[src/rtl/regfile_pkg.sv]
// Shared constants, types and small helpers for the register-file read stage.
package regfile_pkg;

    localparam int XLEN       = 64;
    localparam int NUM_REGS   = 32;
    localparam int ZERO_REG   = 31;
    localparam int FIFO_DEPTH = 2;

    localparam int ADDR_W    = $clog2(NUM_REGS);
    localparam int PAYLOAD_W = 2 * XLEN;
    localparam int PTR_W     = (FIFO_DEPTH > 1) ? $clog2(FIFO_DEPTH) : 1;
    localparam int CNT_W     = $clog2(FIFO_DEPTH + 1);

    typedef logic [ADDR_W-1:0] reg_addr_t;

    localparam reg_addr_t ZERO_ADDR = reg_addr_t'(ZERO_REG);

    // Port 2 data sits in the upper half of the buffered payload.
    typedef struct packed {
        logic [XLEN-1:0] rd2;
        logic [XLEN-1:0] rd1;
    } rsp_payload_t;

    function automatic logic [PTR_W-1:0] ptr_inc(input logic [PTR_W-1:0] p);
        if (p == PTR_W'(FIFO_DEPTH - 1)) begin
            return {PTR_W{1'b0}};
        end else begin
            return p + 1'b1;
        end
    endfunction

endpackage

[src/rtl/rd_skid_buffer.sv]
// Small valid/ready response FIFO holding captured read data until the consumer
// takes it. Output data is forced to zero whenever nothing is valid.
module rd_skid_buffer
    import regfile_pkg::*;
(
    input  logic                 clk,
    input  logic                 rst_n,
    input  logic                 i_in_valid,
    output logic                 o_in_ready,
    input  logic [PAYLOAD_W-1:0] i_in_data,
    output logic                 o_out_valid,
    input  logic                 i_out_ready,
    output logic [PAYLOAD_W-1:0] o_out_data
);

    logic [PAYLOAD_W-1:0] r_mem [FIFO_DEPTH];
    logic [PTR_W-1:0]     r_wr_ptr;
    logic [PTR_W-1:0]     r_rd_ptr;
    logic [CNT_W-1:0]     r_count;

    logic                 w_full;
    logic                 w_push;
    logic                 w_pop;
    logic [CNT_W-1:0]     w_count_next;

    // A full buffer refuses new data even when it is popping on the same edge.
    always_comb begin
        w_full      = (r_count == CNT_W'(FIFO_DEPTH));
        o_in_ready  = rst_n & ~w_full;
        o_out_valid = (r_count != {CNT_W{1'b0}});
        w_push      = i_in_valid & o_in_ready;
        w_pop       = o_out_valid & i_out_ready;
    end

    // Occupancy update from the push/pop pair.
    always_comb begin
        w_count_next = r_count;
        case ({w_push, w_pop})
            2'b10:   w_count_next = r_count + 1'b1;
            2'b01:   w_count_next = r_count - 1'b1;
            default: w_count_next = r_count;
        endcase
    end

    // Pointer and occupancy state.
    always_ff @(posedge clk or negedge rst_n) begin
        if (!rst_n) begin
            r_wr_ptr <= {PTR_W{1'b0}};
            r_rd_ptr <= {PTR_W{1'b0}};
            r_count  <= {CNT_W{1'b0}};
        end else begin
            if (w_push) begin
                r_wr_ptr <= ptr_inc(r_wr_ptr);
            end
            if (w_pop) begin
                r_rd_ptr <= ptr_inc(r_rd_ptr);
            end
            r_count <= w_count_next;
        end
    end

    // Payload storage; entries are written once and never modified in place.
    always_ff @(posedge clk or negedge rst_n) begin
        if (!rst_n) begin
            for (int i = 0; i < FIFO_DEPTH; i++) begin
                r_mem[i] <= {PAYLOAD_W{1'b0}};
            end
        end else if (w_push) begin
            r_mem[r_wr_ptr] <= i_in_data;
        end
    end

    // Head presentation, zeroed while empty.
    always_comb begin
        if (o_out_valid) begin
            o_out_data = r_mem[r_rd_ptr];
        end else begin
            o_out_data = {PAYLOAD_W{1'b0}};
        end
    end

endmodule

[src/rtl/regfile_read_stage.sv]
// Two-read/one-write register file with a buffered, valid/ready read response.
// Optional macro REGFILE_BYPASS_EN forwards same-edge write data into captured reads.
module regfile_read_stage
    import regfile_pkg::*;
(
    input  logic            clk,
    input  logic            rst_n,
    input  logic            req_valid,
    output logic            req_ready,
    input  reg_addr_t       ra1,
    input  reg_addr_t       ra2,
    output logic            rsp_valid,
    input  logic            rsp_ready,
    output logic [XLEN-1:0] rd1,
    output logic [XLEN-1:0] rd2,
    input  logic            wr_en,
    input  reg_addr_t       wa,
    input  logic [XLEN-1:0] wd
);

`ifdef REGFILE_BYPASS_EN
    localparam bit BYPASS_EN = 1'b1;
`else
    localparam bit BYPASS_EN = 1'b0;
`endif

    logic [XLEN-1:0]      r_regs [NUM_REGS];

    logic                 w_wr_fire;
    logic [XLEN-1:0]      w_rd1_data;
    logic [XLEN-1:0]      w_rd2_data;
    rsp_payload_t         w_capture;
    rsp_payload_t         w_head;
    logic [PAYLOAD_W-1:0] w_head_bits;
    logic                 w_in_ready;

    assign w_wr_fire = wr_en & (wa != ZERO_ADDR);

    // Architectural register storage; the zero register is never written.
    always_ff @(posedge clk or negedge rst_n) begin
        if (!rst_n) begin
            for (int i = 0; i < NUM_REGS; i++) begin
                r_regs[i] <= {XLEN{1'b0}};
            end
        end else if (w_wr_fire) begin
            r_regs[wa] <= wd;
        end
    end

    // Read port 1: zero register first, then optional forwarding, then storage.
    always_comb begin
        w_rd1_data = {XLEN{1'b0}};
        if (ra1 == ZERO_ADDR) begin
            w_rd1_data = {XLEN{1'b0}};
        end else if (BYPASS_EN && w_wr_fire && (wa == ra1)) begin
            w_rd1_data = wd;
        end else begin
            w_rd1_data = r_regs[ra1];
        end
    end

    // Read port 2, resolved independently of port 1.
    always_comb begin
        w_rd2_data = {XLEN{1'b0}};
        if (ra2 == ZERO_ADDR) begin
            w_rd2_data = {XLEN{1'b0}};
        end else if (BYPASS_EN && w_wr_fire && (wa == ra2)) begin
            w_rd2_data = wd;
        end else begin
            w_rd2_data = r_regs[ra2];
        end
    end

    // Payload packing for the response buffer.
    always_comb begin
        w_capture     = '{rd2: w_rd2_data, rd1: w_rd1_data};
        w_head        = rsp_payload_t'(w_head_bits);
        req_ready     = w_in_ready;
        rd1           = w_head.rd1;
        rd2           = w_head.rd2;
    end

    rd_skid_buffer u_rsp_buf (
        .clk         (clk),
        .rst_n       (rst_n),
        .i_in_valid  (req_valid),
        .o_in_ready  (w_in_ready),
        .i_in_data   (w_capture),
        .o_out_valid (rsp_valid),
        .i_out_ready (rsp_ready),
        .o_out_data  (w_head_bits)
    );

endmodule

[config.mk]
export PLATFORM = ihp-sg13g2
export DESIGN_NAME = regfile_read_stage
export DESIGN_NICKNAME = d
export VERILOG_FILES = /design/src/rtl/regfile_pkg.sv /design/src/rtl/rd_skid_buffer.sv /design/src/rtl/regfile_read_stage.sv
export SDC_FILE = /design/constraint.sdc
export NUM_CORES = 2
export LEC_CHECK = 0
export ABC_AREA = 1
export BUFFER_PORTS_ARGS = -buffer_cell sg13g2_buf_2
export CORE_MARGIN = 18
export CORE_UTILIZATION = 37
export CTS_CLUSTER_SIZE = 7
export DETAILED_ROUTE_END_ITERATION = 8
export HOLD_SLACK_MARGIN = 0.08
export PLACE_DENSITY = 0.5
export SLEW_MARGIN = 20
export SYNTH_ARGS = -nofsm -noshare
export SYNTH_HDL_FRONTEND = slang
export SYNTH_SLANG_ARGS = --single-unit
[constraint.sdc]
create_clock -name clk -period 1.3 [get_ports clk]
set_input_delay 0.13 -clock clk [delete_from_list [all_inputs] [get_ports clk]]
set_output_delay 0.13 -clock clk [all_outputs]
set_load 0.005 [all_outputs]
## Word level (Yosys, flattened, before mapping)

Index checks and enable logic that the tools add are counted.

| operators by class | value |
|---|---|
| multiplexer cells | 21 |
| equal/unequal tests | 6 |
| $lt $le $gt $ge | 7 |
| reductions and logical operators | 4 |
| bitwise gates (word level) | 10 |
| add/subtract/negate cells | 4 |

Operators by type and width:

| kind | count |
|---|---|
| $bwmux W2048 | 1 |
| $bmux W64 S5 | 2 |
| $mux W128 | 5 |
| $mux W64 | 7 |
| $demux W64 S5 | 1 |
| $bwmux W256 | 1 |
| $demux W128 S1 | 1 |
| $ge A6 B6 Y1 const B | 3 |
| $not A5 Y6 | 3 |
| $eq A5 B5 Y1 const B | 2 |
| $lt A6 B1 Y1 const B | 1 |
| $ne A5 B5 Y1 const B | 1 |
| $and A1 B1 Y1 | 4 |
| $eq A2 B2 Y1 const B | 2 |
| $ge A2 B2 Y1 const B | 2 |
| $not A1 Y2 | 2 |
| $pmux W2 S2 | 1 |
| $reduce_bool A2 Y1 | 2 |
| $add A1 B1 Y1 const B | 2 |
| $add A2 B1 Y2 const B | 1 |
| $eq A2 B1 Y1 const B | 1 |
| $logic_and A1 B1 Y1 | 2 |
| $lt A2 B1 Y1 const B | 1 |
| $mux W1 | 2 |
| other kinds (2) | 2 |

| storage, ports and cells | value |
|---|---|
| input port bits | 84 |
| flip-flop bits (word level) | 2308 |
| output and inout port bits | 130 |
| word-level logic and storage cells | 89 |

## Logic depth before layout (Yosys ltp)

| logic depth | value |
|---|---|
| depth in word-level cells | 6 |
| depth in mapped cells | 15 |
| mapped depth without buffers | 11 |

## By module

From an unflattened synthesis, not the netlist that was laid out.

| unflattened totals | value |
|---|---|
| cells, all modules | 17720 |
| area total of the unflattened synthesis | 242918.5 µm² |

By module, submodules not included:

| module | sequential area each (µm²) | area each (µm²) | times used | cells an instance |
|---|---|---|---|---|
| regfile_read_stage | 97193.8 | 220004.4 | 1 | 16306 |
| rd_skid_buffer | 12737.1 | 22914.1 | 1 | 1414 |

## Worst setup path after synthesis

OpenSTA, ideal clock, no wires.

| path | value |
|---|---|
| path kind | input-to-reg |
| start | input ra1[0] |
| end | register u_rsp_buf.r_mem[177] (netlist name) |
| path buffers | 5 |
| data required time | 1.183 ns |
| arrival time | 0.973 ns |
| stages on the path | 13 |
| setup time | 0.117 ns |
| path slack | 0.210 ns |
| cell sequence | buf_16 -> inv_8 -> nor2_2 -> buf_16 -> buf_16 -> buf_16 -> buf_16 -> a21oi_1 -> a21oi_2 -> nand2_1 -> nand3_1 -> nand3_1 -> nand2_1 |

| on the way | value |
|---|---|
| longest elaborated chain between the ends | 6 |
| elaborated cells between the ends (all ways) | 7 |
| those cells by class | 1 x eq/ne; 5 x mux; 1 x bitwise |

RTL lines:

| element | line | text |
|---|---|---|
| start, declared | regfile_read_stage.sv:10 | `input reg_addr_t ra1,` |
| $not A5 Y6 (not written as such) | regfile_read_stage.sv:58 | `w_rd1_data = r_regs[ra1];` |
| $bmux W64 S5 | regfile_read_stage.sv:58 |  |
| $mux W64 (not written as such) (2 in a row) | regfile_read_stage.sv:58 |  |
| $mux W64 (*) | regfile_read_stage.sv:53 | `if (ra1 == ZERO_ADDR) begin` |
| $bwmux W256 (*) | rd_skid_buffer.sv:69 | `r_mem[r_wr_ptr] <= i_in_data;` |
| end signal, assigned by index | rd_skid_buffer.sv:66 | `r_mem[i] <= {PAYLOAD_W{1'b0}};` |
| end signal, assigned by index | rd_skid_buffer.sv:69 |  |
| end, declared | rd_skid_buffer.sv:16 | `logic [PAYLOAD_W-1:0] r_mem [FIFO_DEPTH];` |

Every way passes the cells marked *; elsewhere a longest branch is shown, timed or not. The select of a mux whose other input is x is not followed.
A chain may end at the register's enable or synchronous reset.

## Worst setup path after layout

| path | value |
|---|---|
| start | register u_rsp_buf.r_rd_ptr |
| end | output rd2[59] |

| on the way | value |
|---|---|
| longest elaborated chain between the ends | 5 |

RTL lines:

| element | line | text |
|---|---|---|
| start, declared | rd_skid_buffer.sv:18 | `logic [PTR_W-1:0] r_rd_ptr;` |
| start signal, assigned | rd_skid_buffer.sv:49 | `r_rd_ptr <= {PTR_W{1'b0}};` |
| start signal, assigned | rd_skid_buffer.sv:56 | `r_rd_ptr <= ptr_inc(r_rd_ptr);` |
| $not A1 Y2 (not written as such) | rd_skid_buffer.sv:76 | `o_out_data = r_mem[r_rd_ptr];` |
| $mux W128 (not written as such) (3 in a row) | rd_skid_buffer.sv:76 |  |
| $mux W128 | rd_skid_buffer.sv:75 | `if (o_out_valid) begin` |
| end, declared | regfile_read_stage.sv:15 | `output logic [XLEN-1:0] rd2,` |

No other way between the ends. The select of a mux whose other input is x is not followed.

==> impl_results.md <==
- Status: finished with violations
- Failing checks: max-fanout violations, negative setup slack
- Max Slew Vio Count: 0
- Core box area: 661,600 um2
- DP HPWL: 686.0 mm
- Ys flop type: dfrbpq_1
- Area contributors post-synth: dfrbpq_1 45%, nand2_1 15%, o21ai_1 9.9%, nand3_1 8.3%, buf_8 4.0%
- Placed cells: 20,070
- Drt pass-1 iters: 5
- Crit path launch: u_rsp_buf.r_rd_ptr
- Comb pwr share: 22.9%
- Most instantiated cells after synthesis: 4,967 x nand2_1, 2,688 x o21ai_1, 2,253 x nand3_1
- Count of final setup violators: 1,073
- Final period util: 132.1%
- Sw frac: 24.98%
- R2R depth: 12
- DRT Wirelength: 853.1 mm
- Clock Path Buffers: 4
- R2R Setup Slk: -0.10 ns
- Largest net degree at the start of global routing: 17
- Net switching power: between 60 and 70 mW
- DRC errors left: 0
- Tmin final: 1.717 ns
- Worst min-delay path class: input pin to async pin
- CP peak stage delay: 0.21 ns
- RSZ-0062 raised after global routing: true
- Worst Path Max Fanout: 8
- Sink Count: 2,244
- PD cells: 814.0 nW/um2
- Max-Cap Viols: 0
- Synth-to-Final Area Change: 23.05%
- Syn. warnings: 1
- Worst path bufs/invs: 7
- Leading area contributor after synthesis: dfrbpq_1
- Cell count along the critical path: 9
- Final worst slack: -0.4173 ns
- Family with the most delay on the worst path: buffers and inverters
- Syn Nets: ~18,000
- Post-synthesis cell area: 245,600 um2
- Root Driver: buf_16
- CP Data Arrival Time: 1.59 ns
- Setup Skew: approximately 0.023 ns
- Yosys cell types: 31
- Clk slew on worst S/H paths: about 0.020 ns
- Synthesized area per cell: 14.05 um2
- Max-fanout violation count: 6
- Crit Path Class: flip-flop to output port
- First DRT Iteration DRCs: 10,200
- Starting Density: 37.12%
- Port Buf Inserts: 213
- Initial antenna violation count: 16
- Die extent in x: 850.7 um
- Rows: 215
- Vert. Die Dim: between 800 and 900 um
- GRT Overall Usage: 14.53%
- Most common cell in the netlist: nand2_1
- Register area share after synthesis: 44.76%
- Slew @ Worst Pin: 0.4418 ns
- Maximum VDD drop: 95,280 uV
- Clk pwr share: roughly 28%
- Mapped Cells: 17,480
- Fmax: ~0.58 GHz
- Wire length of the first global-routing pass: 1169 mm
- Required time of the critical path: 1.17 ns
- Register area: between 100,000 and 150,000 um2
- Flop and latch count out of synthesis: 2,244
- Final ANT Viol Nets: 0
- Multi-input gate area: 103,400 um2
- Layout cell share with drive strength beyond 1: 16.23%
- Worst-path cell chain: buf_16 -> buf_4 -> buf_16 -> buf_2 -> buf_8 -> o21ai_1 -> a21oi_2 -> buf_8 -> buf_4
- Final Hold Vio Count: 0
- Clock latency on the worst-skew pair: 0.52 ns
- Slew margin rel.: 82.38%
- H-tree Lvls: 6
- Fillers: 39,860
- Die area: 723,700 um2
- Finished Layout Cells: 20,610
- Slowest CP cell: dfrbpq_2
- CP Launch Type: flip-flop
- Nets: 20,660
- N_taps: 0
- CTS tree: built
- DR vias: 135,500
- Share of the synthesized area in the top cell type: roughly 45%
- Pleak: 24,690 nW
- Pint: 184.5 mW
- Num CTS Buffers: 390
- CP Capture Point: rd2[59]
- RR Startpoint: u_rsp_buf.r_count[0]
- Vias in the first global route: about 130k
- RePlAce Congestion: between 0.5 and 0.6
- R2R Path End: u_rsp_buf.r_mem[48]
- Sequential power share: 48.9%
- Routed vias/inst: ~6.6
- Total grt overflow: 0
- Setup TNS: -82.53 ns
- I/O Pins: 214
- Drt wl/cell: 41.40 um
- Endpoint type of the worst setup path: output port
sequential cells by signal, summed over array words and instances (netlist names):
| register | cells |
|---|---|
| r_regs | 1984 |
| u_rsp_buf.r_count | 2 |
| u_rsp_buf.r_mem | 256 |
| u_rsp_buf.r_rd_ptr | 1 |
| u_rsp_buf.r_wr_ptr | 1 |
worst min-delay path by stage:
stage | startpoint | endpoint | slack [ns]
3_5_place_dp | r_regs[577] | r_regs[577] | 0.28
5_1_grt | ra1[4] | u_rsp_buf.r_mem[5] | 0.08
6_report | rst_n | r_regs[984] | 0.23
2_1_floorplan | rst_n | r_regs[1000] | 0.23
3_3_place_gp | r_regs[1056] | r_regs[1056] | 0.28
4_1_cts | wa[4] | r_regs[1651] | 0.09
layer usage:
layer | vias up | track usage (%) | wire [um] | share of wire, %
Metal1 | 65020 | - | - | -
Metal5 | - | 0.1075 | 3093 | 0.36
Metal2 | 65320 | 32.15 | 391200 | 46
Metal3 | 4986 | 25.68 | 411600 | 48
Metal4 | 138 | 0.7273 | 47150 | 5.5
cell type report:
cell class / instances / area share (%)
Sequential cell: 2244 / 36.38
Clock buffer: 406 / 6.087
Antenna cell: 11 / 0.01981
Inverter: 1315 / 2.399
Timing Repair Buffer: 4309 / 20.91
Multi-Input combinational cell: 12320 / 34.20
timing repair:
item	in CTS	in global routing
resized for setup	366	42
endpoints found under the hold margin	1542	2
setup buffers	38	6
setup endpoints to repair	253	398
pin swaps	35	30
hold buffers	77	1
kinds of logic after synthesis:
kind of cell | Yosys count | synth area share, %
AOI/OAI and AO/OA | 3717 | 13.81
and+or+nand+nor | 8600 | 28.03
xor gates and xnor gates | 3 | 0.01773
buffers and inverters | 2913 | 13.38
DFF | 2244 | 44.76
per-stage QoR:
step	total power [mW]	area, um2	hold slack (ns)	setup slack [ns]	utilization [%]
after floorplan	140.8	245600	0.2270	0.2102	-
after global placement	169.7	278200	0.2758	-0.6316	42.05
after detailed placement	170.1	278300	0.2796	-1.176	42.06
after CTS	244.1	301600	0.08952	-0.7170	45.59
after global routing	253.5	302200	0.08172	-0.8107	45.67
final	246.0	302200	0.2260	-0.4173	45.67
worst reg2reg max path, stage delays in order (launching register included):
cell,delay [ns]
dfrbpq_2,0.19
buf_1,0.08
inv_2,0.03
a21oi_2,0.09
buf_2,0.10
nand2_2,0.07
nor2_2,0.11
buf_2,0.11
buf_8,0.09
buf_2,0.15
buf_2,0.11
nand3_1,0.12
nand2_1,0.05
cells in the final DEF, fill, tap and decap left out, types with 5 or more instances in the layout:
cell,synthesis,layout
buf_4,604,579
nor3_2,82,84
nor2_2,28,30
nor3_1,60,58
nor2b_1,70,70
dfrbpq_1,2244,2241
nand2_1,4967,4956
nand2_2,20,31
buf_16,63,665
a21oi_2,15,106
o21ai_1,2688,2688
buf_8,413,951
inv_1,1299,1298
inv_2,10,8
dlygate4sd3_1,0,78
a21oi_1,959,868
a22oi_1,52,52
antennanp,0,11
buf_1,239,1569
buf_2,279,873
inv_4,4,5
nand3_1,2253,2253
nor2_1,608,606
nand2b_1,443,443
nand3b_1,60,60
power groups by stage:
stage | logic, mW | registers [mW] | clock network (mW)
final | 56.3 | 120 | 69.3
after global routing | 60.6 | 121 | 71.5
after CTS | 55.1 | 120 | 68.8
after detailed placement | 49.3 | 121 | 0
after global placement | 48.9 | 121 | 0
after floorplan | 22.7 | 118 | 0
Power figures use the tool's default switching activity.
